<file path="src/rtl/rtype_encoder.sv">
// R-type instruction encoder feeding a small valid/ready FIFO.
// Define RTYPE_W_OPS_EN to enable the subw/sraw (0111011) encodings.
module rtype_encoder #(
  parameter int DEPTH = 4,
  parameter int CNT_W = 8,
  localparam int AW = $clog2(DEPTH)
) (
  input  logic             clk,
  input  logic             rst_n,
  input  logic             in_valid,
  output logic             in_ready,
  input  logic [3:0]       op_sel,
  input  logic [4:0]       rs1_addr,
  input  logic [4:0]       rs2_addr,
  input  logic [4:0]       rd_addr,
  output logic             out_valid,
  input  logic             out_ready,
  output logic [31:0]      out_instr,
  output logic [AW:0]      fill,
  output logic             illegal,
  output logic [CNT_W-1:0] illegal_cnt
);

  localparam logic [6:0] OPC = 7'b0110011;
  localparam logic [6:0] OPC_W = 7'b0111011;
  localparam logic [6:0] F7_ALT = 7'b0100000;

  logic        op_legal;
  logic [2:0]  fun3;
  logic [6:0]  fun7;
  logic [6:0]  opcode;
  logic [31:0] word;

  logic [AW:0] wptr;
  logic [AW:0] rptr;
  logic [31:0] mem [DEPTH];
  logic        full;
  logic        empty;
  logic        push;
  logic        pop;
  logic        ill_acc;

  always_comb begin
    op_legal = 1'b1;
    fun3     = 3'b000;
    fun7     = 7'b0000000;
    opcode   = OPC;
    unique case (op_sel)
      4'd0: fun3 = 3'b000;
      4'd1: begin fun3 = 3'b000; fun7 = F7_ALT; end
      4'd2: fun3 = 3'b001;
      4'd3: fun3 = 3'b010;
      4'd4: fun3 = 3'b011;
      4'd5: fun3 = 3'b100;
      4'd6: fun3 = 3'b101;
      4'd7: begin fun3 = 3'b101; fun7 = F7_ALT; end
      4'd8: fun3 = 3'b110;
      4'd9: fun3 = 3'b111;
`ifdef RTYPE_W_OPS_EN
      4'd10: begin
        fun3   = 3'b000;
        fun7   = F7_ALT;
        opcode = OPC_W;
      end
      4'd11: begin
        fun3   = 3'b101;
        fun7   = F7_ALT;
        opcode = OPC_W;
      end
`endif
      default: op_legal = 1'b0;
    endcase
  end

  assign word = {fun7, rs2_addr, rs1_addr, fun3, rd_addr, opcode};

  assign empty = (wptr == rptr);
  assign full  = (wptr[AW] != rptr[AW]) &&
                 (wptr[AW-1:0] == rptr[AW-1:0]);

  // Illegal requests never touch storage, so they bypass the full check.
  assign in_ready = !full || !op_legal;
  assign push     = in_valid && in_ready && op_legal;
  assign ill_acc  = in_valid && !op_legal;
  assign pop      = !empty && out_ready;

  assign out_valid = !empty;
  assign out_instr = empty ? 32'h0 : mem[rptr[AW-1:0]];
  assign fill      = wptr - rptr;

  always_ff @(posedge clk) begin
    if (push) mem[wptr[AW-1:0]] <= word;
  end

  always_ff @(posedge clk or negedge rst_n) begin
    if (!rst_n) begin
      wptr        <= '0;
      rptr        <= '0;
      illegal     <= 1'b0;
      illegal_cnt <= '0;
    end else begin
      if (push) wptr <= wptr + 1'b1;
      if (pop)  rptr <= rptr + 1'b1;
      illegal <= ill_acc;
      if (ill_acc && illegal_cnt != '1)
        illegal_cnt <= illegal_cnt + 1'b1;
    end
  end

endmodule

</file>
<file path="config.mk">
export PLATFORM = asap7
export DESIGN_NAME = rtype_encoder
export DESIGN_NICKNAME = d
export VERILOG_FILES = /design/src/rtl/rtype_encoder.sv
export SDC_FILE = /design/constraint.sdc
export NUM_CORES = 1
export LEC_CHECK = 0
export BUFFER_PORTS_ARGS = -buffer_cell BUFx2_ASAP7_75t_R
export CAP_MARGIN = 10
export CORE_MARGIN = 1.2
export CORE_UTILIZATION = 46
export CORNER = WC
export CTS_BUF_LIST = BUFx4_ASAP7_75t_R BUFx8_ASAP7_75t_R
export CTS_CLUSTER_SIZE = 8
export DETAILED_ROUTE_END_ITERATION = 7
export PLACE_DENSITY = 0.65
export REMOVE_ABC_BUFFERS = 1
export SETUP_SLACK_MARGIN = 30.0
export SLEW_MARGIN = 15
export SYNTH_ARGS = -nofsm -noshare
export SYNTH_HDL_FRONTEND = slang
export SYNTH_SLANG_ARGS = --single-unit
</file>
<file path="constraint.sdc">
# times in ps, capacitances in fF
create_clock -name clk -period 700 [get_ports clk]
set_clock_uncertainty 20 [all_clocks]
set_input_delay 210 -clock clk [delete_from_list [all_inputs] [get_ports clk]]
set_output_delay 210 -clock clk [all_outputs]
set_load 0.5 [all_outputs]
</file>
; Word-level counts from Yosys, hierarchy flattened
; Memories as Yosys holds them, arrays and structs flattened.
; Index checks and enable logic that the tools add are counted.
[classes]
add_sub_neg = 4
n_eq_ne = 13
muxes = 6
reduce_logical = 14
[ops]
columns = cell, count
row1 = $mux W32, 1
row2 = $pmux W3 S7, 1
row3 = $eq A4 B3 Y1 const B, 4
row4 = $reduce_or A10 Y1, 1
row5 = $add A8 B1 Y8 const B, 1
row6 = $eq A4 B2 Y1 const B, 2
row7 = $eq A4 B4 Y1 const B, 2
row8 = $ne A8 B8 Y1 const B, 1
row9 = $add A3 B1 Y3 const B, 2
row10 = $logic_and A1 B1 Y1, 6
row11 = $mux W6, 1
row12 = $eq A4 B1 Y1 const B, 1
row13 = $logic_not A4 Y1, 1
row14 = $reduce_or A2 Y1, 2
row15 = $eq A3 B3 Y1, 1
row16 = $logic_not A1 Y1, 3
row17 = $mux W1, 3
row18 = $sub A3 B3 Y3, 1
row19 = $eq A2 B2 Y1, 1
row20 = $logic_or A1 B1 Y1, 1
row21 = $ne A1 B1 Y1, 1
[word_totals]
regBits = 15
ram_bits = 96
input_bits = 23
output_inout_bits = 46
wordCells = 42
memories = 1
[memory_table]
columns = name, depth, width, rd, rd_ports_with_merged_regs, wr, line
row1 = mem, 4, 24, 1, 0, 1, 36  ; logic [31:0] mem [DEPTH];

; Longest topological paths before layout
[depth]
ltp_word = 9
ltp_mapped = 7
depth_no_buf = 4

; Least setup slack after synthesis
; No wires, ideal clock.
[synth_path]
path_kind = reg-to-output
from = reg rptr[1]
to = out in_ready
arrival_ps = 373.1
required_time_ps = 470.0
path_slack_ps = 96.9
path_stages_with_launch = 7
path_buffers = 3
path_cell_list = DFFASRHQNx1 > BUFx6f > XOR2x2 > OR3x2 > BUFx6f > BUFx4f > AO21x1
[synth_via]
elab_chain_cells = 4
[synth_lines]
columns = item, line
row1 = start: declaration, 35  ; logic [AW:0] rptr;
row2 = start signal: assignment, 103  ; if (pop) rptr <= rptr + 1'b1;
row3 = $eq A2 B2 Y1, 79  ; (wptr[AW-1:0] == rptr[AW-1:0]);
row4 = $logic_and A1 B1 Y1, 78  ; assign full = (wptr[AW] != rptr[AW]) &&
row5 = $logic_not A1 Y1, 82  ; assign in_ready = !full || !op_legal;
row6 = $logic_or A1 B1 Y1, 82
row7 = end: declaration, 11  ; output logic in_ready,
; No other way between the ends.

; Worst setup path after layout
[layout_path]
from = reg rptr[1]
to = out out_instr[18]
[layout_via]
elab_chain_cells = 2
elab_cells_between_ends = 3
cone_classes = eq/ne (1) / mux (1) / memory (1)
[layout_lines]
columns = item, line
row1 = $mem_v2 Z4 W24 or $eq A3 B3 Y1 (tied branches), -
row2 = $mux W32 *, 88  ; assign out_instr = empty ? 32'h0 : mem[rptr[AW-1:0]];
row3 = end: declaration, 18  ; output logic [31:0] out_instr,
; Every way passes the cells marked *; elsewhere a longest branch is shown, timed or not.

==> impl_metrics.env <==
export IMPL_status="finished, final reports clean"
export IMPL_placement_io_buffers=59
export IMPL_cpLargestDelayFamily="flip-flops"
export IMPL_rows=44
export IMPL_gp_congestion=0.536
export IMPL_drt_iter0_markers=180
export IMPL_syn_inst=528
export IMPL_vias_per_cell=6.84
export IMPL_clkLatencyLatePin_ps=95
export IMPL_finalSetupViolations=0
export IMPL_cellPowerDensity_mw_per_mm2=9900
export IMPL_slowest_delay_ps=120
export IMPL_hold_violations=0
export IMPL_final_core_util_pct=52.2
export IMPL_syn_area_um2=67.7
export IMPL_drive_above_1_share_pct=35.0
export IMPL_finalWorstSetupSlack_ps=35.7
export IMPL_grt_overflow=0
export IMPL_cts_sinks=91
export IMPL_worst_path_buf_inv=2
export IMPL_io_pins=69
export IMPL_tightestPinTransition_ps=226
export IMPL_die_w_um=14.5
export IMPL_synth_top_cells_by_area="DFFHQNx1 33%, AO21x1 8.4%, DFFASRHQNx1 8.4%"
export IMPL_hold_path_class="flop to flop"
export IMPL_ys_seq_elements=91
export IMPL_clk_pin_slew_ps=44
export IMPL_cts_path_max_buffers=2
export IMPL_cts_tree="done"
export IMPL_core_um2=143
export IMPL_drv_slew=0
export IMPL_cp_max_fo=16
export IMPL_synth_async_reset_ratio_pct=16.5
export IMPL_rsz0062_at_grt="yes"
export IMPL_layout_cells_most_common_list="76 x DFFHQNx1, 72 x BUFx2, 66 x INVx1"
export IMPL_min_period_ps=664
export IMPL_drt_total_wl_mm=1.34
export IMPL_p_leak_nw=775
export IMPL_grt_pass1_vias=4341
export IMPL_place_hpwl_um=878
export IMPL_power_total_w=0.000739
export IMPL_grt_usage_pct=7.82
export IMPL_timing_final_crit_share_pct=94.9
export IMPL_path_class="flop to primary output"
export IMPL_cts_root_buf="BUFx4"
export IMPL_fmax_mhz=1510
export IMPL_worstPathRequired_ps=470
export IMPL_synth_top_cell_area_share_pct=32.7
export IMPL_vias=4652
export IMPL_crit_path_top_delay_cell="DFFASRHQNx1"
export IMPL_drcViolationCount=0
export IMPL_finalNetCount=611
export IMPL_cp_cell_sequence="XOR2x2 -> OR3x1 -> BUFx6f -> OA21x2 -> BUFx2"
export IMPL_wl_per_cell_um=1.97
export IMPL_initial_core_util_pct=47.4
export IMPL_ys_seq_area_share_pct=41.1
export IMPL_mostFrequentLayoutCell="DFFHQNx1"
export IMPL_num_antenna_cells=0
export IMPL_grt_max_degree=53
export IMPL_die_h_um=14.5
export IMPL_htree_levels=3
export IMPL_grt_pass1_wl_mm=2.11
export IMPL_cts_buffers=9
export IMPL_worstSetupEndpointType="primary output"
export IMPL_avgSynthCellArea_um2=0.128
export IMPL_dr_pass1_iters=4
export IMPL_cp_arrival_ps=434
export IMPL_timing_max_cap_violations=0
export IMPL_yosys_most_used_dff="DFFHQNx1"
export IMPL_synth_cell_types=33
export IMPL_start_kind="flop"
export IMPL_dpl_worst_slack_ps=102
export IMPL_yosys_area_top_type="DFFHQNx1"
export IMPL_ant_nets=0
export IMPL_cts_hold_buf=0
export IMPL_ir_drop_uv=2350
export IMPL_syn2layout_area_growth_pct=10.3
export IMPL_yosys_warnings=1
export IMPL_dieArea_um2=211
export IMPL_max_slew_margin_pct=29.3
-- kinds of logic after synthesis --
| logic type | synth area share (%) |
|---|---|
| flops | 41.1 |
| buf+inv | 11.5 |
| simple gates | 15.0 |
| other cells | 0.129 |
| compound gates | 28.8 |
| xor+xnor | 3.10 |
| fa+ha+maj | 0.495 |
-- cells in the mapped netlist (2+ instances only) --
cell type and count:
BUFx2 37, OR2x2 2, DFFASRHQNx1 15, AO21x2 10
OA21x2 37, OA211x2 40, OR4x1 4, AND2x2 2
XNOR2x2 8, AND3x1 37, NAND2x1 42, AOI21x1 33
BUFx6f 9, XOR2x2 4, OR3x1 6, DFFHQNx1 76
NAND2x2 4, OAI21x1 3, AND4x1 8, NOR2x1 2
INVx1 67, AO21x1 65, BUFx3 4, BUFx4f 4
-- power by group --
group / switching (W) / internal (W)
clock: 0.0000438 / 0.0000224
sequential: 0.0000378 / 0.000229
combinational: 0.000184 / 0.000222
-- what timing repair did --
item | CTS | global route
cloned | 0 | 0
setup buffers | 4 | 2
pin swaps | 0 | 1
gates resized for setup | 9 | 10
endpoints found under the setup margin | 26 | 21
-- metrics by stage --
step	instance area, µm²	std cells	hold slack [ps]	TNS, ps
6_report	74.7	680	58.1	0
3_5_place_dp	72.0	658	58.6	0
4_1_cts	74.3	678	58.8	0
3_3_place_gp	72.0	658	58.3	0
5_1_grt	74.7	680	63.6	0
2_1_floorplan	63.9	496	55.8	-31726
-- worst paths after layout --
path	from	endpoint	slack [ps]	depth (start not counted)
max in group asynchronous	rst_n	illegal_cnt[4]$_DFFE_PN0P_	530	1
min in group asynchronous	rst_n	illegal_cnt[2]$_DFFE_PN0P_	96	1
hold reg to reg	mem[3][23]$_DFFE_PP_	mem[3][23]$_DFFE_PP_	58	1
setup reg to reg	wptr[2]$_DFFE_PN0P_	wptr[2]$_DFFE_PN0P_	145	6
setup / recovery	rptr[1]$_DFFE_PN0P_	out_instr[18]	36	5
hold / removal	mem[3][23]$_DFFE_PP_	mem[3][23]$_DFFE_PP_	58	1
-- worst register-to-register path: stages, from the launching register on --
cell and delay (ps):
DFFASRHQNx1 98, BUFx2 42, XNOR2x2 58, OR3x2 59, BUFx5 83, NAND2x2 112, XOR2x1 56
-- registers in the layout, indices dropped and copies added, names as in the netlist --
register / flops
illegal: 1
illegal_cnt: 8
mem: 76
rptr: 3
wptr: 3
-- cell type report --
class	instances	area [µm²]
timing repair buffer	80	6.30
multi-input combinational	314	32.0
tap	88	2.57
clock buffer	9	0.919
inverter	67	2.95
sequential	91	27.8
tie	24	1.05
fill	788	68.4
clock inverter	7	1.02
-- layer usage --
| metal | track usage [%] | wire (µm) | vias to the layer above |
|---|---|---|---|
| M1 | - | - | 1856 |
| M2 | 17.7 | 542 | 2515 |
| M3 | 15.2 | 626 | 233 |
| M4 | 2.15 | 121 | 48 |
| M5 | 3.10 | 51 | 0 |
| M6 | 0 | 0 | 0 |
| M7 | 0 | 0 | - |
(Power assumes the default switching activity.)
